This run uses the ASAP7 PDK with modified .lib files. The gates' delay, capacitance and power values were changed, so the results differ from those of the original ASAP7. The other PDK files (.lef, .gds, wire RC) are unchanged.

`config.mk`:
```
export PLATFORM = asap7
export DESIGN_NAME = sha256_uart_host
export DESIGN_NICKNAME = d
export VERILOG_FILES = /design/src/rtl/sha256_uart_host.sv
export SDC_FILE = /design/constraint.sdc
export NUM_CORES = 1
export LEC_CHECK = 0
export BUFFER_PORTS_ARGS = -buffer_cell BUFx2_ASAP7_75t_R
export CORE_AREA = 1 1 40.5 40.7
export CORNER = TC
export CTS_CLUSTER_DIAMETER = 15
export DETAILED_ROUTE_END_ITERATION = 6
export DIE_AREA = 0 0 41.5 41.7
export SLEW_MARGIN = 20
export SYNTH_ARGS = -nofsm -noshare
export SYNTH_HDL_FRONTEND = slang
export SYNTH_HIERARCHICAL = 1
export SYNTH_MINIMUM_KEEP_SIZE = 0
export SYNTH_SLANG_ARGS = --single-unit
export TC_NLDM_LIB_FILES = /design/modified/asap7sc7p5t_AO_RVT_TT_nldm_211120.lib /design/modified/asap7sc7p5t_INVBUF_RVT_TT_nldm_220122.lib /design/modified/asap7sc7p5t_OA_RVT_TT_nldm_211120.lib /design/modified/asap7sc7p5t_SIMPLE_RVT_TT_nldm_211120.lib /design/modified/asap7sc7p5t_SEQ_RVT_TT_nldm_220123.lib
```
`constraint.sdc`:
```
# times in ps, capacitances in fF
create_clock -name clk -period 3560 [get_ports clk]
set_input_delay 712 -clock clk [delete_from_list [all_inputs] [get_ports clk]]
set_output_delay 712 -clock clk [all_outputs]
set_load 3 [all_outputs]
```
`src/rtl/sha256_uart_host.sv`:
```
// Host-side initiator for the UART SHA-256 frame protocol: sends 01 <payload> FF and collects a 32-byte digest.
// Optional reply watchdog enabled by defining SHA256_HOST_TIMEOUT_EN.

module uart_tx_core #(
  parameter int BAUD_DIV = 234
) (
  input  logic       clk,
  input  logic       rst,
  input  logic       tx_start,
  input  logic [7:0] tx_data,
  output logic       tx,
  output logic       tx_busy
);
  localparam int CW = $clog2(BAUD_DIV + 1);

  logic [CW-1:0] baud_cnt;
  logic [3:0]    bit_cnt;
  logic [9:0]    shift;

  // 10-bit frame (start, 8 data LSB-first, stop); tx_busy rises the cycle after tx_start
  always_ff @(posedge clk or posedge rst) begin
    if (rst) begin
      tx       <= 1'b1;
      tx_busy  <= 1'b0;
      baud_cnt <= '0;
      bit_cnt  <= '0;
      shift    <= '1;
    end else if (!tx_busy) begin
      if (tx_start) begin
        shift    <= {1'b1, tx_data, 1'b0};
        tx       <= 1'b0;
        tx_busy  <= 1'b1;
        baud_cnt <= '0;
        bit_cnt  <= '0;
      end
    end else if (baud_cnt == CW'(BAUD_DIV - 1)) begin
      baud_cnt <= '0;
      if (bit_cnt == 4'd9) begin
        tx_busy <= 1'b0;
        tx      <= 1'b1;
      end else begin
        bit_cnt <= bit_cnt + 4'd1;
        shift   <= {1'b1, shift[9:1]};
        tx      <= shift[1];
      end
    end else begin
      baud_cnt <= baud_cnt + CW'(1);
    end
  end
endmodule

module uart_rx_core #(
  parameter int BAUD_DIV = 234
) (
  input  logic       clk,
  input  logic       rst,
  input  logic       rx,
  output logic [7:0] rx_data,
  output logic       rx_valid
);
  localparam int CW = $clog2(BAUD_DIV + 1);

  typedef enum logic [1:0] {R_IDLE, R_START, R_DATA, R_STOP} rx_state_t;

  rx_state_t     state;
  logic          rx_meta, rx_sync;
  logic [CW-1:0] cnt;
  logic [2:0]    bit_idx;
  logic [7:0]    data;

  // Start edge is re-checked at mid-bit, then every bit is sampled at its centre
  always_ff @(posedge clk or posedge rst) begin
    if (rst) begin
      state    <= R_IDLE;
      rx_meta  <= 1'b1;
      rx_sync  <= 1'b1;
      cnt      <= '0;
      bit_idx  <= '0;
      data     <= '0;
      rx_data  <= '0;
      rx_valid <= 1'b0;
    end else begin
      rx_meta  <= rx;
      rx_sync  <= rx_meta;
      rx_valid <= 1'b0;
      case (state)
        R_IDLE: begin
          cnt <= '0;
          if (!rx_sync) state <= R_START;
        end
        R_START: begin
          if (cnt == CW'(BAUD_DIV / 2 - 1)) begin
            cnt     <= '0;
            bit_idx <= '0;
            state   <= rx_sync ? R_IDLE : R_DATA;
          end else begin
            cnt <= cnt + CW'(1);
          end
        end
        R_DATA: begin
          if (cnt == CW'(BAUD_DIV - 1)) begin
            cnt  <= '0;
            data <= {rx_sync, data[7:1]};
            if (bit_idx == 3'd7) state <= R_STOP;
            else bit_idx <= bit_idx + 3'd1;
          end else begin
            cnt <= cnt + CW'(1);
          end
        end
        R_STOP: begin
          if (cnt == CW'(BAUD_DIV - 1)) begin
            cnt   <= '0;
            state <= R_IDLE;
            if (rx_sync) begin
              rx_valid <= 1'b1;
              rx_data  <= data;
            end
          end else begin
            cnt <= cnt + CW'(1);
          end
        end
        default: state <= R_IDLE;
      endcase
    end
  end
endmodule

module sha256_uart_host #(
  parameter int CLK_FREQ       = 27_000_000,
  parameter int BAUD           = 115200,
  parameter int TIMEOUT_CYCLES = 2_000_000
) (
  input  logic         clk,
  input  logic         rst,
  input  logic [7:0]   s_data,
  input  logic         s_valid,
  input  logic         s_last,
  output logic         s_ready,
  output logic         uart_tx,
  input  logic         uart_rx,
  output logic [255:0] digest,
  output logic         digest_valid,
  output logic         busy,
  output logic         early_term,
  output logic         err_timeout
);
  localparam int BAUD_DIV = CLK_FREQ / BAUD;

  typedef enum logic [2:0] {IDLE, SEND_START, PAYLOAD, TERM, RECV, DRAIN} state_t;

  state_t       state;
  logic         tx_start, tx_pending, tx_busy, tx_free;
  logic [7:0]   tx_data;
  logic [7:0]   rx_data;
  logic         rx_valid;
  logic [255:0] shreg;
  logic [4:0]   count;

`ifdef SHA256_HOST_TIMEOUT_EN
  localparam int WW = $clog2(TIMEOUT_CYCLES + 1);
  logic [WW-1:0] wd;
`else
  assign err_timeout = 1'b0;
`endif

  uart_tx_core #(.BAUD_DIV(BAUD_DIV)) u_tx (
    .clk(clk), .rst(rst), .tx_start(tx_start), .tx_data(tx_data),
    .tx(uart_tx), .tx_busy(tx_busy)
  );

  uart_rx_core #(.BAUD_DIV(BAUD_DIV)) u_rx (
    .clk(clk), .rst(rst), .rx(uart_rx), .rx_data(rx_data), .rx_valid(rx_valid)
  );

  // tx_pending covers the cycle before tx_busy rises, so a second byte can never slip in
  assign tx_free = !tx_busy && !tx_pending;
  assign s_ready = (state == PAYLOAD) && tx_free;
  assign busy    = (state != IDLE);

  always_ff @(posedge clk or posedge rst) begin
    if (rst) begin
      state        <= IDLE;
      tx_start     <= 1'b0;
      tx_pending   <= 1'b0;
      tx_data      <= '0;
      shreg        <= '0;
      count        <= '0;
      digest       <= '0;
      digest_valid <= 1'b0;
      early_term   <= 1'b0;
`ifdef SHA256_HOST_TIMEOUT_EN
      wd           <= '0;
      err_timeout  <= 1'b0;
`endif
    end else begin
      tx_start     <= 1'b0;
      tx_pending   <= 1'b0;
      digest_valid <= 1'b0;
`ifdef SHA256_HOST_TIMEOUT_EN
      err_timeout  <= 1'b0;
`endif
      case (state)
        IDLE: begin
          if (s_valid && tx_free) begin
            early_term <= 1'b0;
            tx_data    <= 8'h01;
            tx_start   <= 1'b1;
            tx_pending <= 1'b1;
            state      <= SEND_START;
          end
        end
        SEND_START: begin
          if (tx_free) state <= PAYLOAD;
        end
        PAYLOAD: begin
          if (s_valid && tx_free) begin
            tx_data    <= s_data;
            tx_start   <= 1'b1;
            tx_pending <= 1'b1;
            // A payload 0xFF doubles as the terminator, so the frame ends here
            if (s_data == 8'hFF) begin
              early_term <= 1'b1;
              count      <= '0;
`ifdef SHA256_HOST_TIMEOUT_EN
              wd         <= '0;
`endif
              state      <= RECV;
            end else if (s_last) begin
              state <= TERM;
            end
          end
        end
        TERM: begin
          if (tx_free) begin
            tx_data    <= 8'hFF;
            tx_start   <= 1'b1;
            tx_pending <= 1'b1;
            count      <= '0;
`ifdef SHA256_HOST_TIMEOUT_EN
            wd         <= '0;
`endif
            state      <= RECV;
          end
        end
        RECV: begin
          if (rx_valid) begin
            shreg <= {shreg[247:0], rx_data};
            count <= count + 5'd1;
`ifdef SHA256_HOST_TIMEOUT_EN
            wd    <= '0;
`endif
            if (count == 5'd31) begin
              digest       <= {shreg[247:0], rx_data};
              digest_valid <= 1'b1;
              state        <= DRAIN;
            end
          end
`ifdef SHA256_HOST_TIMEOUT_EN
          else if (wd == WW'(TIMEOUT_CYCLES)) begin
            err_timeout <= 1'b1;
            state       <= DRAIN;
          end else begin
            wd <= wd + WW'(1);
          end
`endif
        end
        DRAIN: begin
          if (tx_free) state <= IDLE;
        end
        default: state <= IDLE;
      endcase
    end
  end
endmodule

```
`asap7_excerpts/config.mk`:
```
# From asap7/config.mk (excerpt)
# The design's config.mk overrides what is set with ?=.
export DONT_USE_CELLS          = *x1p*_ASAP7* *xp*_ASAP7*
export DONT_USE_CELLS          += SDF* ICG*
export IO_PLACER_H             ?= M4
export IO_PLACER_V             ?= M5
export PLACE_DENSITY ?= 0.60
export MIN_ROUTING_LAYER       ?= M2
export MIN_CLK_ROUTING_LAYER   ?= M4
export MAX_ROUTING_LAYER       ?= M7
```
`asap7_excerpts/tech.lef`:
```
# From asap7/lef/asap7_tech_1x_201209.lef (excerpt)
LAYER M2
  TYPE ROUTING ;
  DIRECTION HORIZONTAL ;
  WIDTH 0.018 ;
  PITCH 0.045 0.036 ;
END M2
LAYER M3
  TYPE ROUTING ;
  DIRECTION VERTICAL ;
  PITCH 0.036 ;
  WIDTH 0.018 ;
END M3
LAYER M4
  TYPE ROUTING ;
  DIRECTION HORIZONTAL ;
  PITCH 0.048 ;
  WIDTH 0.024 ;
END M4
LAYER M5
  TYPE ROUTING ;
  DIRECTION VERTICAL ;
  PITCH 0.048 ;
  WIDTH 0.024 ;
END M5
LAYER M6
  TYPE ROUTING ;
  DIRECTION HORIZONTAL ;
  PITCH 0.064 ;
  WIDTH 0.032 ;
END M6
LAYER M7
  TYPE ROUTING ;
  DIRECTION VERTICAL ;
  PITCH 0.064 ;
  WIDTH 0.032 ;
  TYPE ROUTING ;
  DIRECTION VERTICAL ;
END M7
# From asap7/lef/asap7sc7p5t_28_R_1x_220121a.lef (excerpt)
SITE asap7sc7p5t
  CLASS CORE ;
  SIZE 0.054 BY 0.270 ;
END asap7sc7p5t
```
`asap7_excerpts/setRC.tcl`:
```
# From asap7/setRC.tcl (excerpt)
# Resistance in kohm and capacitance in fF, per um of wire. Final timing uses extracted values instead.
set_layer_rc -layer M2 -resistance 4.62311E-02 -capacitance 1.84542E-01
set_layer_rc -layer M3 -resistance 3.63251E-02 -capacitance 1.53955E-01
set_layer_rc -layer M4 -resistance 2.03083E-02 -capacitance 1.89434E-01
set_layer_rc -layer M5 -resistance 1.93005E-02 -capacitance 1.71593E-01
set_layer_rc -layer M6 -resistance 1.18619E-02 -capacitance 1.76146E-01
set_layer_rc -layer M7 -resistance 1.25311E-02 -capacitance 1.47030E-01
set_wire_rc -signal -resistance 3.23151E-02 -capacitance 1.73323E-01
set_wire_rc -clock -resistance 5.13971E-02 -capacitance 1.44549E-01
```
`asap7_excerpts/modified/cells.lib`:
```
/* modified .lib: these are not the original PDK's values */
/* Excerpt of the modified library that the flow read. Cells: for some kinds of gate, the type with
   the most instances after synthesis of the first run. Some cells of the worst setup path after
   synthesis of the first run are included. Some of that path's arcs have their delay table, with
   only the index points near the path's slews and loads. Further tables are examples, with their
   first few index points only. All files have the units and conditions of the first. Everything
   else is left out. */
/* /design/modified/asap7sc7p5t_AO_RVT_TT_nldm_211120.lib (modified) */
library (asap7sc7p5t_AO_RVT_TT_nldm_211120) {
  delay_model : table_lookup;
  capacitive_load_unit (1,ff);
  leakage_power_unit : "1pW";
  time_unit : "1ps";
  voltage_unit : "1V";
  nom_voltage : 0.7;
  lu_table_template (delay_template_7x7_x1) {
    variable_1 : input_net_transition;
    variable_2 : total_output_net_capacitance;
  }
  power_lut_template (power_template_7x7_x1) {
    variable_1 : input_transition_time;
    variable_2 : total_output_net_capacitance;
  }
  cell (AOI21x1_ASAP7_75t_R) {
    area : 0.11664;
    leakage_power () {
      value : 290.736;
    }
    pin (Y) {
      direction : output;
      function : "(!A1 * !B) + (!A2 * !B)";
      max_capacitance : 23.04;
      timing () {
        related_pin : "A1";
        timing_sense : negative_unate;
        timing_type : combinational;
        cell_rise (delay_template_7x7_x1) {
          index_1 ("5, 10");
          index_2 ("0.36, 0.72, 1.44");
          values ( \
            "8.47071, 10.0548, 13.0987", \
            "9.76368, 11.3328, 14.3949" \
          );
        }
      }
      internal_power () {
        related_pin : "B";
        when : "(!A1 * !A2)";
        rise_power (power_template_7x7_x1) {
          index_1 ("5, 10");
          index_2 ("0.36, 0.72, 1.44");
          values ( \
            "0.271413, 0.275636, 0.280789", \
            "0.265266, 0.270518, 0.27527" \
          );
        }
      }
    }
    pin (A1) {
      direction : input;
      capacitance : 1.40178;
      rise_capacitance : 1.38453;
      fall_capacitance : 1.40178;
    }
    pin (A2) {
      direction : input;
      capacitance : 1.21374;
      rise_capacitance : 1.21374;
      fall_capacitance : 1.21271;
    }
    pin (B) {
      direction : input;
      capacitance : 1.42931;
      rise_capacitance : 1.42931;
      fall_capacitance : 1.42682;
    }
  }
}
/* /design/modified/asap7sc7p5t_INVBUF_RVT_TT_nldm_220122.lib (modified) */
library (asap7sc7p5t_INVBUF_RVT_TT_nldm_211120) {
  lu_table_template (delay_template_7x7_x1) {
    variable_1 : input_net_transition;
    variable_2 : total_output_net_capacitance;
  }
  cell (BUFx2_ASAP7_75t_R) {
    area : 0.0729;
    leakage_power () {
      value : 293.316;
    }
    pin (Y) {
      direction : output;
      function : "A";
      max_capacitance : 92.16;
      timing () {
        related_pin : "A";
        timing_sense : positive_unate;
        timing_type : combinational;
        cell_fall (delay_template_7x7_x1) {
          index_1 ("40, 80, 160");
          index_2 ("5.76, 11.52");
          values ( \
            "49.9304, 62.4662", \
            "62.05, 74.7212", \
            "78.9008, 91.8921" \
          );
        }
      }
    }
    pin (A) {
      direction : input;
      capacitance : 0.657163;
      rise_capacitance : 0.657163;
      fall_capacitance : 0.657103;
    }
  }
  cell (INVx1_ASAP7_75t_R) {
    area : 0.04374;
    leakage_power () {
      value : 121.758;
    }
    pin (Y) {
      direction : output;
      function : "!A";
      max_capacitance : 46.08;
      timing () {
        related_pin : "A";
        timing_sense : negative_unate;
        timing_type : combinational;
        cell_rise (delay_template_7x7_x1) {
          index_1 ("5, 10");
          index_2 ("0.72, 1.44, 2.88");
          values ( \
            "7.87415, 11.219, 17.7561", \
            "9.91727, 13.2421, 19.7367" \
          );
        }
      }
    }
    pin (A) {
      direction : input;
      capacitance : 0.557935;
      rise_capacitance : 0.557935;
      fall_capacitance : 0.557682;
    }
  }
}
/* /design/modified/asap7sc7p5t_OA_RVT_TT_nldm_211120.lib (modified) */
library (asap7sc7p5t_OA_RVT_TT_nldm_211120) {
  lu_table_template (delay_template_7x7_x1) {
    variable_1 : input_net_transition;
    variable_2 : total_output_net_capacitance;
  }
  power_lut_template (power_template_7x7_x1) {
    variable_1 : input_transition_time;
    variable_2 : total_output_net_capacitance;
  }
  cell (OA21x2_ASAP7_75t_R) {
    area : 0.10206;
    leakage_power () {
      value : 435.664;
    }
    pin (Y) {
      direction : output;
      function : "(A1 * B) + (A2 * B)";
      max_capacitance : 92.16;
      timing () {
        related_pin : "A1";
        timing_sense : positive_unate;
        timing_type : combinational;
        cell_rise (delay_template_7x7_x1) {
          index_1 ("5, 10");
          index_2 ("1.44, 2.88");
          values ( \
            "33.4455, 39.2932", \
            "35.857, 41.7008" \
          );
        }
      }
      internal_power () {
        related_pin : "B";
        when : "(!A1 * A2)";
        rise_power (power_template_7x7_x1) {
          index_1 ("5, 10");
          index_2 ("1.44, 2.88, 5.76");
          values ( \
            "0.123575, 0.129547, 0.135606", \
            "0.120941, 0.126732, 0.132946" \
          );
        }
      }
    }
    pin (A1) {
      direction : input;
      capacitance : 0.615699;
      rise_capacitance : 0.607331;
      fall_capacitance : 0.615699;
    }
    pin (A2) {
      direction : input;
      capacitance : 0.649229;
      rise_capacitance : 0.648156;
      fall_capacitance : 0.649229;
    }
    pin (B) {
      direction : input;
      capacitance : 0.635646;
      rise_capacitance : 0.635646;
      fall_capacitance : 0.627273;
    }
  }
}
/* /design/modified/asap7sc7p5t_SIMPLE_RVT_TT_nldm_211120.lib (modified) */
library (asap7sc7p5t_SIMPLE_RVT_TT_nldm_211120) {
  lu_table_template (delay_template_7x7_x1) {
    variable_1 : input_net_transition;
    variable_2 : total_output_net_capacitance;
  }
  cell (AND2x2_ASAP7_75t_R) {
    area : 0.08748;
    pin (Y) {
      direction : output;
      function : "(A * B)";
      max_capacitance : 92.16;
      timing () {
        related_pin : "B";
        timing_sense : positive_unate;
        timing_type : combinational;
        cell_fall (delay_template_7x7_x1) {
          index_1 ("40, 80");
          index_2 ("2.88, 5.76, 11.52");
          values ( \
            "34.0313, 39.3245, 49.0644", \
            "43.3393, 48.9381, 58.8166" \
          );
        }
      }
    }
    pin (A) {
      direction : input;
      capacitance : 0.478493;
      rise_capacitance : 0.478493;
      fall_capacitance : 0.465402;
    }
    pin (B) {
      direction : input;
      capacitance : 0.521059;
      rise_capacitance : 0.520765;
      fall_capacitance : 0.521059;
    }
  }
  cell (AND3x1_ASAP7_75t_R) {
    area : 0.08748;
    leakage_power () {
      value : 118.897;
    }
    pin (Y) {
      direction : output;
      function : "(A * B * C)";
      max_capacitance : 46.08;
    }
    pin (A) {
      direction : input;
      capacitance : 0.583857;
      rise_capacitance : 0.583211;
      fall_capacitance : 0.583857;
    }
    pin (B) {
      direction : input;
      capacitance : 0.547485;
      rise_capacitance : 0.547485;
      fall_capacitance : 0.53569;
    }
    pin (C) {
      direction : input;
      capacitance : 0.546767;
      rise_capacitance : 0.546767;
      fall_capacitance : 0.533884;
    }
  }
  cell (NAND2x1_ASAP7_75t_R) {
    area : 0.08748;
    leakage_power () {
      value : 144.152;
    }
    pin (Y) {
      direction : output;
      function : "(!A) + (!B)";
      max_capacitance : 46.08;
      timing () {
        related_pin : "B";
        timing_sense : negative_unate;
        timing_type : combinational;
        cell_rise (delay_template_7x7_x1) {
          index_1 ("20, 40, 80, 160");
          index_2 ("2.88, 5.76, 11.52");
          values ( \
            "32.1651, 48.4936, 81.0633", \
            "42.4384, 59.379, 91.7346", \
            "57.7741, 79.3531, 112.732", \
            "79.5518, 109.51, 153.714" \
          );
        }
      }
    }
    pin (A) {
      direction : input;
      capacitance : 1.27734;
      rise_capacitance : 1.27734;
      fall_capacitance : 1.23062;
    }
    pin (B) {
      direction : input;
      capacitance : 1.27753;
      rise_capacitance : 1.27561;
      fall_capacitance : 1.27753;
    }
  }
  cell (NOR2x1_ASAP7_75t_R) {
    area : 0.08748;
    leakage_power () {
      value : 123.094;
    }
    pin (Y) {
      direction : output;
      function : "(!A * !B)";
      max_capacitance : 46.08;
      timing () {
        related_pin : "B";
        timing_sense : negative_unate;
        timing_type : combinational;
        cell_fall (delay_template_7x7_x1) {
          index_1 ("20, 40, 80");
          index_2 ("2.88, 5.76");
          values ( \
            "20.463, 30.178", \
            "26.9904, 37.4856", \
            "36.1575, 50.1637" \
          );
        }
      }
    }
    pin (A) {
      direction : input;
      capacitance : 1.06144;
      rise_capacitance : 1.02157;
      fall_capacitance : 1.06144;
    }
    pin (B) {
      direction : input;
      capacitance : 1.07821;
      rise_capacitance : 1.07821;
      fall_capacitance : 1.07559;
    }
  }
  cell (OR3x1_ASAP7_75t_R) {
    area : 0.08748;
    leakage_power () {
      value : 222.27;
    }
    pin (Y) {
      direction : output;
      function : "(A) + (B) + (C)";
      max_capacitance : 46.08;
      timing () {
        related_pin : "A";
        timing_sense : positive_unate;
        timing_type : combinational;
        cell_rise (delay_template_7x7_x1) {
          index_1 ("5, 10, 20");
          index_2 ("0.72, 1.44, 2.88");
          values ( \
            "15.1674, 18.6561, 25.286", \
            "17.0777, 20.5598, 27.2002", \
            "20.3552, 23.8457, 30.4934" \
          );
        }
      }
    }
    pin (A) {
      direction : input;
      capacitance : 0.556018;
      rise_capacitance : 0.556018;
      fall_capacitance : 0.554047;
    }
    pin (B) {
      direction : input;
      capacitance : 0.519878;
      rise_capacitance : 0.509238;
      fall_capacitance : 0.519878;
    }
    pin (C) {
      direction : input;
      capacitance : 0.520147;
      rise_capacitance : 0.508515;
      fall_capacitance : 0.520147;
    }
  }
  cell (TIEHIx1_ASAP7_75t_R) {
    area : 0.04374;
    leakage_power () {
      value : 1.34155;
    }
    pin (H) {
      direction : output;
      function : "1";
    }
  }
  cell (XNOR2x2_ASAP7_75t_R) {
    area : 0.16038;
    leakage_power () {
      value : 397.382;
    }
    pin (Y) {
      direction : output;
      function : "(A * B) + (!A * !B)";
      max_capacitance : 92.16;
      timing () {
        related_pin : "A";
        timing_sense : positive_unate;
        timing_type : combinational;
        when : "B";
        cell_rise (delay_template_7x7_x1) {
          index_1 ("5, 10");
          index_2 ("1.44, 2.88, 5.76");
          values ( \
            "27.0364, 31.5991, 39.4349", \
            "28.4619, 33.024, 40.8613" \
          );
        }
      }
    }
    pin (A) {
      direction : input;
      capacitance : 0.914296;
      rise_capacitance : 0.910289;
      fall_capacitance : 0.914296;
    }
    pin (B) {
      direction : input;
      capacitance : 0.883927;
      rise_capacitance : 0.883927;
      fall_capacitance : 0.785624;
    }
  }
}
/* /design/modified/asap7sc7p5t_SEQ_RVT_TT_nldm_220123.lib (modified) */
library (asap7sc7p5t_SEQ_RVT_TT_nldm_220123) {
  lu_table_template (delay_template_7x7) {
    variable_1 : input_net_transition;
    variable_2 : total_output_net_capacitance;
  }
  power_lut_template (passive_power_template_7x1) {
    variable_1 : input_transition_time;
  }
  cell (DFFASRHQNx1_ASAP7_75t_R) {
    area : 0.37908;
    leakage_power () {
      value : 530.941;
    }
    pin (QN) {
      direction : output;
      function : "IQN";
      max_capacitance : 46.08;
      timing () {
        related_pin : "CLK";
        timing_sense : non_unate;
        timing_type : rising_edge;
        cell_fall (delay_template_7x7) {
          index_1 ("5, 10");
          index_2 ("2.88, 5.76, 11.52");
          values ( \
            "84.6923, 101.613, 128.848", \
            "86.8712, 103.792, 131.032" \
          );
        }
      }
    }
    pin (CLK) {
      direction : input;
      capacitance : 0.45827;
      rise_capacitance : 0.45827;
      fall_capacitance : 0.456485;
      internal_power () {
        when : "(!D * !RESETN * !SETN * !QN)";
        rise_power (passive_power_template_7x1) {
          index_1 ("5, 10");
          values ( \
            "0.213611, 0.211286" \
          );
        }
      }
    }
    pin (D) {
      direction : input;
      capacitance : 0.556062;
      rise_capacitance : 0.556062;
      fall_capacitance : 0.553167;
    }
    pin (RESETN) {
      direction : input;
      capacitance : 0.732392;
      rise_capacitance : 0.732392;
      fall_capacitance : 0.729951;
    }
    pin (SETN) {
      direction : input;
      capacitance : 1.06866;
      rise_capacitance : 1.06647;
      fall_capacitance : 1.06866;
    }
    ff (IQN,IQNN) {
      clear : "!SETN";
      clocked_on : "CLK";
      next_state : "!D";
      preset : "!RESETN";
    }
  }
}
```
Results with the modified .lib:
After elaboration in Yosys (flattened, before gate mapping)
Cells that the tools add are included.

Register bits: 579. Input bits: 13. Output and inout port bits: 262.

Add/sub/neg operators: 5. Equality and inequality tests: 32. Multiplexer cells: 65. Reduce and logical (&&, ||, !) cells: 27.

Operators by type and width (number): $mux 8 (8); $pmux 8 s3 (2); $mux 10 (4); $mux 3 (12); $eq 8x8->1 const B (3); $mux 5 (4); $mux 1 (19); $ne 2x2->1 const B (9); $pmux 3 s6 (1); $add 8x1->8 const B (2); $mux 4 (4); $pmux 5 s3 (1); $ne 2x1->1 const B (7); $mux 2 (6); $reduce_and 4->1 (3); $reduce_and 5->1 (2); $eq 3x3->1 const B (3); $reduce_and 3->1 (3); $reduce_bool 3->1 (3); $eq 8x7->1 const B (1); $pmux 2 s4 (1); $reduce_and 8->1 (1); $eq 3x2->1 const B (2); $pmux 3 s2 (1); other kinds (17) (27).

Longest topological paths before layout
Gate-level depths: netlist of the first run.

Word-level depth: 5. Mapped depth: 12. Mapped depth without buffers: 7.

Modules after synthesis
Netlist of the first run, hierarchy kept.

Modules (own cells, without submodules): sha256_uart_host (instances 1, cells each 2040, area each 331.345 sq um, seq. area each 198.259 sq um); uart_rx_core (instances 1, cells each 146, area each 22.570 sq um, seq. area each 12.131 sq um); uart_tx_core (instances 1, cells each 130, area each 18.400 sq um, seq. area each 8.340 sq um).

Worst setup path after synthesis of the first run
OpenSTA, ideal clock, no wires.

Path kind: flip-flop to output port. Start: register, netlist name state[0]. End: output port s_ready. Arrival: 295.0 ps. Data required time: 2848.0 ps. Path slack: 2553.0 ps. Stages on the path, launching flop included: 5. Path buffers: 1. Cell sequence: DFFASRHQNx1 > BUFx2 > NAND2x1 > NOR2x1 > AND2x2.

RTL lines: end: declaration (line 138) `output logic s_ready,`.

Use of the excerpt's cells after synthesis of the first run
Instances and area: DFFASRHQNx1 (number 577, total area 218.729 sq um); INVx1 (number 313, total area 13.691 sq um); NAND2x1 (number 297, total area 25.982 sq um); OA21x2 (number 294, total area 30.006 sq um); AND3x1 (number 262, total area 22.920 sq um); AOI21x1 (number 258, total area 30.093 sq um); BUFx2 (number 92, total area 6.707 sq um); OR3x1 (number 18, total area 1.575 sq um); NOR2x1 (number 17, total area 1.487 sq um); AND2x2 (number 16, total area 1.400 sq um); TIEHIx1 (number 3, total area 0.131 sq um); XNOR2x2 (number 1, total area 0.160 sq um); types not in the excerpt (30) (number 168, total area 19.435 sq um); all cells (number 2316, total area 372.315 sq um).

Worst setup path after synthesis of the first run, arc by arc
OpenSTA, ideal clock, no wires.

Path kind: flip-flop to output port. Launch clock arrival: 0.0 ps.

Arc by arc: DFFASRHQNx1 (pins CLK to QN, edges rise to fall, input transition 0.0 ps, fanout 4, load 4.89 fF, arc delay 94.3 ps, arrival at the output 94.3 ps); BUFx2 (pins A to Y, edges fall to fall, input transition 64.1 ps, fanout 10, load 8.68 fF, arc delay 63.6 ps, arrival at the output 157.9 ps); NAND2x1 (pins B to Y, edges fall to rise, input transition 44.4 ps, fanout 5, load 4.33 fF, arc delay 52.9 ps, arrival at the output 210.8 ps); NOR2x1 (pins B to Y, edges rise to fall, input transition 70.9 ps, fanout 5, load 5.63 fF, arc delay 46.7 ps, arrival at the output 257.5 ps); AND2x2 (pins B to Y, edges fall to fall, input transition 53.7 ps, fanout 1, load 3.00 fF, arc delay 37.4 ps, arrival at the output 295.0 ps).

Arrival: 295.0 ps. Data required time: 2848.0 ps. Path slack: 2553.0 ps.

Results with the modified .lib:
==> results_dict.tcl, run 1 <==
set metrics [dict create \
    ys_warn_count 34 \
    nets 3094 \
    netlist-cell-type-count 42 \
    status "completed" \
    coreArea_mm2 0.001556 \
    synth_comb_area_leader "compound AO/OA/AOI/OAI gates" \
    critical_path_buf_inv_count 1 \
    worstSetupPathType "flip-flop to output pin" \
    cp.depth 4 \
    max_stage_delay_ps 148 \
    worst-r2r-setup-slack_ps 2514 \
    wl_mm 8.367 \
    ir_drop_v 0.0004190 \
    grtUsageTotal_pct 5.642 \
    clkPwrFrac_pct 54.7 \
    reg2regPathDepth 9 \
    clockRootBuffer "BUFx8" \
    setup_viol 0 \
    synth_xor_area_share_pct 0.08615 \
    portBuffers 273 \
    r2r_end "digest[231]" \
    die_x_um 41.50 \
    pwr-share-seq_pct 32.7 \
    cp.required_ps 2848 \
    wl_per_cell_um 2.411 \
    grt_overflow_total 0 \
    final.min_clock_period_ps 1236 \
    tritoncts "done" \
    combPwrFrac_pct 12.7 \
    yosys.area.top_type_share_pct 58.75 \
    ys.flop_type "DFFASRHQNx1" \
    crit_end "s_ready" \
    layout-drive-gt1-share_pct 22.97 \
    ys_ff_latch 577 \
    async_flop_share_pct 100.0 \
    syn_inst 2316 \
    drv_cap 0 \
    slew_headroom_pct 20.33 \
    cp-end-kind "output pin" \
    wl_m2_mm 3.413 \
    hold_buffers 0 \
    num_rows 146 \
    numCtsBuffers 31 \
    detail-route-antenna-nets 0 \
    yosysSeqAreaShare_pct 58.75 \
    cts.sinks 577 \
    dpl.cell_count 3405 \
    drt_iter0_markers 552 \
    synth_top_cells_by_area "DFFASRHQNx1 59%, AOI21x1 8.1%, OA21x2 8.1%, NAND2x1 7.0%, AND3x1 6.2%" \
    area_delta_synth_final_pct 17.00 \
    grt_max_degree 125 \
    clk_pin_slew_ps 25 \
    p_sw_uw 104.2 \
    rsz0062_at_grt "false" \
    dieArea_mm2 0.001731 \
    wl_m4_um 732 \
    tns_ps 0 \
    worstPathCellList "NAND2x1 -> NOR2x1 -> AND2x2 -> BUFx2" \
    final_hold_viol_count 0 \
    synth_fa_ha_area_share_pct 0 \
    power_density_mw_per_mm2 612.3 \
    drv_slew 0 \
    worstPathArrival_ps 524 \
    dieHeight_um 41.70 \
    start_util_pct 23.93 \
    yosys.area.top_type "DFFASRHQNx1" \
    switching_share_pct 39.08 \
    finalCritPeriodShare_pct 34.71 \
    num_antenna_cells 0 \
    max_freq_mhz 809.3 \
    crit_family "simple AND/OR/NAND/NOR gates" \
    hpwlAfterDp_mm 5.759 \
    grt_pass1_wl_mm 12.48 \
    clock_path_buffers 3 \
    yosys.area_share.simple_pct 15.55 \
    gp_congestion 0.5436 \
    internal_power_uw 161.8 \
    route.vias.total 23470 \
    avgSynthCellArea_um2 0.1608 \
    m3_length_mm 3.955 \
    clk_latency_ps 152 \
    cts_setup_buffers 0 \
    final_cells 3470 \
    cts-htree-levels 1 \
    cp-start-kind "flip-flop" \
    viasPerCell 6.765 \
    dr.pass1.iters 4 \
    rr_startpoint "state[0]" \
    crit_slowest_cell "DFFASRHQNx1" \
    syn_area_um2 372.3 \
    grt_pass1_vias 20390 \
    post_cts_resized 0 \
    skew_ps 19.24 \
    synth-compound-area-share_pct 17.84 \
    io_pins 275 \
    hp-class "flip-flop to flip-flop" \
    crit_path_start "state[0]" \
    drc 0 \
    nFillCells 6852 \
    tightest_slew_ps 254.9 \
    critPathMaxFanout 13 \
    leakagePower_uw 0.7091 \
]
routing by layer:
metal	GRT usage, %	up-vias	part of all wire (%)
M1	-	8409	-
M6	0	0	0
M7	0	-	0
M4	1.537	192	8.7
M5	1.184	0	3.2
M2	14.15	13770	41
M3	10.85	1107	47
through the flow:
step | setup slack [ps] | power [uW] | hold slack (ps) | area, um2 | util, %
finish | 2324 | 266.7 | 60.63 | 435.6 | 27.99
global route | 2298 | 276.9 | 61.94 | 435.6 | 27.99
CTS | 2316 | 267.9 | 60.62 | 431.8 | 27.75
detailed placement | 2477 | 122.0 | 60.85 | 417.2 | 26.81
global placement | 2479 | 121.9 | 60.81 | 416.9 | 26.79
floorplan | 1215 | 119.8 | 58.59 | 397.4 | -
flip-flops by register name, summed over array words and instances, names as in the netlist:
signal / count
u_tx/bit_cnt: 4
shreg: 248
u_tx/shift: 8
early_term: 1
u_tx/baud_cnt: 8
u_tx/tx: 1
digest_valid: 1
u_rx/data: 8
u_rx/bit_idx: 3
tx_data: 8
u_rx/cnt: 8
count: 5
u_rx/rx_valid: 1
u_rx/rx_sync: 1
state: 3
u_rx/rx_meta: 1
u_tx/tx_busy: 1
u_rx/rx_data: 8
digest: 256
tx_pending: 1
u_rx/state: 2
how the worst min path moves through the flow:
stage / to / depth (start not counted) / start / slack (ps)
floorplan: u_rx/rx_sync / 1 / u_rx/rx_meta / 59
global placement: u_rx/rx_sync / 1 / u_rx/rx_meta / 61
detailed placement: u_rx/rx_sync / 1 / u_rx/rx_meta / 61
CTS: u_rx/rx_sync / 1 / u_rx/rx_meta / 61
global route: u_rx/rx_sync / 1 / u_rx/rx_meta / 62
finish: u_rx/rx_sync / 1 / u_rx/rx_meta / 61
cells by family (layout without fill, tap and decap cells):
kind of cell	count (synthesis)	count (layout)
AOI/OAI and AO/OA	606	606
xor gates and xnor gates	2	2
buffers and inverters	475	689
DFF	577	577
other	4	578
and+or+nand+nor	652	652
final cells by class:
type	count	area [um2]	share of cell area, %
clock buffer	40	11.20	2.571
tap	366	10.67	2.450
tie	578	25.28	5.804
timing repair buffer	313	27.05	6.209
inverter	320	14.58	3.347
sequential	577	218.7	50.21
multi-input combinational	1260	124.6	28.61
clock inverter	16	3.455	0.7933
synthesized netlist by cell type, types with 9 or more instances:
master and number:
AND2x2 16, AND3x1 262, AO21x1 23, AOI21x1 258
BUFx2 92, BUFx3 27, BUFx6f 31, DFFASRHQNx1 577
INVx1 313, NAND2x1 297, NOR2x1 17, OA21x2 294
OR2x2 15, OR3x1 18, OR4x1 9
power by group through the flow:
stage                     clock, uW  sequential [uW]  combinational, uW
after global placement            0             90.0               32.0
after CTS                       149             87.1               32.1
after global routing            154             87.1               36.0
final                           146             87.1               33.8
after detailed placement          0             90.0               32.0
after floorplan                   0             88.2               31.5
layout by cell type (no fill, tap or decap), types with 19 or more instances in the layout:
cell,Yosys,final
DFFASRHQNx1,577,577
AOI21x1,258,258
TIEHIx1,3,577
AO21x1,23,23
BUFx16f,0,30
BUFx3,27,19
INVx1,313,314
OA21x2,294,294
AND3x1,262,262
BUFx2,92,273
NAND2x1,297,297
(Power assumes the default switching activity.)
==> run 2: changes to the inputs <==
clock period = 1050 ps   (was 3560 ps; I/O delays follow)
Results with the modified .lib:
==> results_dict.tcl, run 2 (synthesis gave the netlist of run 1 again) <==
set metrics [dict create \
    top_register "digest" \
    grt_max_degree 112 \
    max_freq_mhz 1180 \
    wl_mm 8.409 \
    cp.required_ps 1166 \
    coreArea_mm2 0.001556 \
    skew_ps 19.66 \
    drt_iter0_markers 593 \
    layout_common_cells "577 x DFFASRHQNx1, 577 x TIEHIx1, 312 x INVx1, 297 x NAND2x1, 294 x OA21x2" \
    grt_pass1_wl_mm 12.63 \
    viasPerCell 6.791 \
    cts-htree-levels 1 \
    tns_ps 0 \
    tritoncts "done" \
    nets 3088 \
    cts.sinks 577 \
    tightest_slew_ps 265.3 \
    setup_viol 0 \
    drv_cap 0 \
    drv_slew 0 \
    dieArea_mm2 0.001731 \
    cp-start-kind "flip-flop" \
    grt_pass1_vias 20760 \
    dpl.cell_count 3403 \
    worstSetupPathType "flip-flop to flip-flop" \
    grt_overflow_total 0 \
    gp_congestion 0.5369 \
    grtUsageTotal_pct 5.716 \
    numCtsBuffers 30 \
    dr.pass1.iters 4 \
    hpwlAfterDp_mm 5.767 \
    cts_setup_buffers 0 \
    wl_per_cell_um 2.431 \
    route.vias.total 23490 \
    worstPathArrival_ps 964 \
    clk_latency_ps 152 \
    dieHeight_um 41.70 \
    status "completed" \
    portBuffers 273 \
    start_util_pct 23.93 \
    clock_path_buffers 3 \
    rsz0062_at_grt "false" \
    area_delta_synth_final_pct 16.20 \
    ir_drop_v 0.001614 \
    post_cts_resized 0 \
    hold_buffers 0 \
    finalCritPeriodShare_pct 80.73 \
    power_density_mw_per_mm2 2027 \
    reg_top3 "digest: 256 flops, shreg: 248 flops" \
    largest_reg_flops 256 \
    clockRootBuffer "BUFx8" \
    detail-route-antenna-nets 0 \
    final.min_clock_period_ps 847.7 \
    num_antenna_cells 0 \
    die_x_um 41.50 \
    hp-class "primary input to flip-flop" \
    clk_pin_slew_ps 25 \
    leakagePower_uw 0.6959 \
    drc 0 \
    num_rows 146 \
    final_hold_viol_count 0 \
    io_pins 275 \
    critPathMaxFanout 67 \
    final_cells 3459 \
    slew_headroom_pct 17.09 \
    layout-drive-gt1-share_pct 22.76 \
    cp-end-kind "flip-flop" \
]
[run 2: cell count changes in the layout (fill, tap and decap cells not counted), moves of 2 or more]
cell	before	now
CKINVDCx12	4	0
INVx4	4	2
INVx1	314	312
CKINVDCx5p33	0	2
CKINVDCx10	0	2
BUFx16f	30	28
BUFx8	4	7
BUFx6f	17	21
CKINVDCx9p33	2	0
BUFx3	19	13
BUFx24	8	4
[run 2: metrics by stage]
stage          setup WS, ps  utilization, %  power, uW  hold slack (ps)  instance area, um2
2_1_floorplan         32.75               -      404.4            58.59               397.4
3_5_place_dp          312.3           26.82      412.6            61.10               417.3
3_3_place_gp          319.8           26.82      412.0            60.58               417.3
4_1_cts               300.6           27.67      882.0            44.87               430.6
5_1_grt               187.7           27.80      913.5            49.70               432.6
6_report              202.3           27.80      876.8            59.69               432.6
[run 2: worst paths after layout]
| check | from | to | slack [ps] | cells after the start |
|---|---|---|---|---|
| min in group asynchronous | rst | tx_data[4] | 76 | 2 |
| max reg2reg | state[0] | digest[204] | 202 | 8 |
| max | state[0] | digest[204] | 202 | 8 |
| min | uart_rx | u_rx/rx_meta | 60 | 1 |
| min reg2reg | u_rx/rx_meta | u_rx/rx_sync | 60 | 1 |
| max in group asynchronous | rst | shreg[35] | 646 | 4 |
[run 2: cell type report]
| cell class | count | area [um2] |
|---|---|---|
| fillers | 6895 | 1123 |
| flip-flops and latches | 577 | 218.7 |
| multi-input cells | 1260 | 124.6 |
| repair buffers | 308 | 25.38 |
| tie cells | 578 | 25.28 |
| inverters | 320 | 14.61 |
| clock buffers | 39 | 10.79 |
| well taps | 366 | 10.67 |
| clock inverters | 11 | 2.552 |
[run 2: critical path: stages, from the launching register on]
cell,delay [ps]
DFFASRHQNx1,147
NAND2x2,65
OR3x1,74
OR3x1,94
CKINVDCx16,42
BUFx24,72
BUFx6f,98
NAND2x1,50
OA21x2,47
[run 2: report_power, final]
group / internal [uW] / leakage (uW) / switching, uW
clock: 227 / 0.0408 / 242
combinational: 21.5 / 0.504 / 90.8
sequential: 287 / 0.151 / 8.24
[run 2: per-layer routing]
layer / GRT usage, % / vias to the layer above / wire, um
M1: - / 8392 / -
M2: 14.23 / 13760 / 3386
M3: 11.21 / 1151 / 4066
M4: 1.712 / 184 / 780
M5: 0.8699 / 0 / 176
M6: 0 / 0 / 0
M7: 0 / - / 0
==> run 3: changes to the inputs <==
clock period = 760 ps   (was 1050 ps; I/O delays follow)
Results with the modified .lib:
==> results_dict.tcl, run 3 (synthesis gave the netlist of run 1 again) <==
set metrics [dict create \
    status "completed" \
    num_rows 146 \
    final_hold_viol_count 0 \
    grt_pass1_vias 20330 \
    nFillCells 6799 \
    layout_common_cells "577 x DFFASRHQNx1, 577 x TIEHIx1, 312 x INVx1, 297 x NAND2x1, 294 x OA21x2" \
    clockRootBuffer "BUFx8" \
    worstPathArrival_ps 815 \
    clk_pin_slew_ps 26 \
    route.vias.total 23440 \
    dpl.cell_count 3411 \
    cts-htree-levels 1 \
    numCtsBuffers 31 \
    nets 3103 \
    max_freq_mhz 1437 \
    crit_slowest_cell "DFFASRHQNx1" \
    cts.sinks 577 \
    tightest_slew_ps 227.6 \
    reg_top3 "digest: 256 flops, shreg: 248 flops" \
    wl_mm 8.363 \
    die_x_um 41.50 \
    layout-drive-gt1-share_pct 23.28 \
    tritoncts "done" \
    leakagePower_uw 0.7228 \
    largest_reg_flops 256 \
    dieHeight_um 41.70 \
    combPwrFrac_pct 13.4 \
    num_antenna_cells 0 \
    cp.required_ps 879 \
    worstSetupPathType "flip-flop to flip-flop" \
    io_pins 275 \
    start_util_pct 23.93 \
    top_register "digest" \
    dieArea_mm2 0.001731 \
    rsz0062_at_grt "false" \
    hp-class "primary input to flip-flop" \
    hpwlAfterDp_mm 5.858 \
    slew_headroom_pct 28.88 \
    drt_iter0_markers 617 \
    power_uw 1259 \
    grt_overflow_total 0 \
    dr.pass1.iters 5 \
    grt_max_degree 94 \
    tns_ps 0 \
    skew_ps 18.82 \
    final.min_clock_period_ps 695.8 \
    gp_congestion 0.5489 \
    drv_slew 0 \
    final_cells 3480 \
    drc 0 \
    internal_power_uw 760.0 \
    grtUsageTotal_pct 5.677 \
    detail-route-antenna-nets 0 \
    pwr-share-seq_pct 32.0 \
    power_density_mw_per_mm2 2871 \
    setup_viol 0 \
    max_stage_delay_ps 88 \
    grt_pass1_wl_mm 12.55 \
    finalCritPeriodShare_pct 91.56 \
    critPathMaxFanout 58 \
    worstPathCellList "INVx4 -> INVx1 -> OR3x1 -> BUFx3 -> BUFx6f -> BUFx6f -> BUFx24 -> BUFx24 -> AOI21x1" \
    switching_share_pct 39.60 \
    coreArea_mm2 0.001556 \
    drv_cap 0 \
    ir_drop_v 0.002083 \
    critical_path_buf_inv_count 7 \
    p_sw_uw 498.7 \
    clk_latency_ps 151 \
    wl_per_cell_um 2.403 \
    viasPerCell 6.736 \
    cp-end-kind "flip-flop" \
    clkPwrFrac_pct 54.5 \
    area_delta_synth_final_pct 17.81 \
    clock_path_buffers 3 \
    cp-start-kind "flip-flop" \
    crit_family "buffers and inverters" \
    portBuffers 273 \
]
-- run 3: final timing paths --
check	slack, ps	to	start	cells after the start
worst max register to register	64	shreg[188]	u_rx/rx_valid	9
max in group asynchronous	438	digest[248]	rst	6
worst max-delay path	64	shreg[188]	u_rx/rx_valid	9
min in group asynchronous	33	early_term	rst	3
worst min register to register	52	u_rx/rx_sync	u_rx/rx_meta	1
worst min-delay path	27	u_rx/rx_meta	uart_rx	2
-- run 3: per-stage QoR --
stage | setup WS, ps | utilization [%] | hold slack (ps) | cell area [um2]
final | 64.17 | 28.19 | 27.25 | 438.6
after global routing | 47.50 | 28.19 | 15.67 | 438.6
after CTS | 82.84 | 27.98 | 6.145 | 435.4
after detailed placement | 170.1 | 26.99 | 59.70 | 419.9
after global placement | 170.1 | 26.93 | 58.86 | 419.1
after floorplan | 75.61 | - | 58.59 | 397.5
-- run 3: area by class of cell --
cell class              count  area, um2  area share [%]
well taps                 366      10.67           2.433
tie cells                 578      25.28           5.764
multi-input cells        1260      124.6           28.41
clock buffers              37      10.73           2.446
repair buffers            322      29.35           6.691
clock inverters            20      4.549           1.037
flip-flops and latches    577      218.7           49.87
inverters                 320      14.68           3.347
-- run 3: metal layers --
| metal | vias to the layer above | share of wire, % | routed length, um | GRT usage (%) |
|---|---|---|---|---|
| M3 | 1141 | 49 | 4062 | 11.19 |
| M4 | 186 | 9.0 | 750 | 1.639 |
| M6 | 0 | 0 | 0 | 0 |
| M1 | 8428 | - | - | - |
| M5 | 0 | 2.0 | 171 | 0.8631 |
| M2 | 13690 | 40 | 3378 | 14.12 |
| M7 | - | 0 | 0 | 0 |
-- run 3: power groups by stage --
stage / Clock (uW) / Sequential [uW] / Combinational (uW)
after detailed placement: 0 / 417 / 154
after CTS: 700 / 404 / 155
after global placement: 0 / 417 / 153
final: 687 / 404 / 169
after floorplan: 0 / 413 / 146
after global routing: 727 / 404 / 180
-- run 3: repair_timing --
item / in CTS / in global routing
hold buffers: 2 / 0
gates resized for setup: 0 / 0
hold endpoints to repair: 11 / 0
setup buffers: 0 / 0
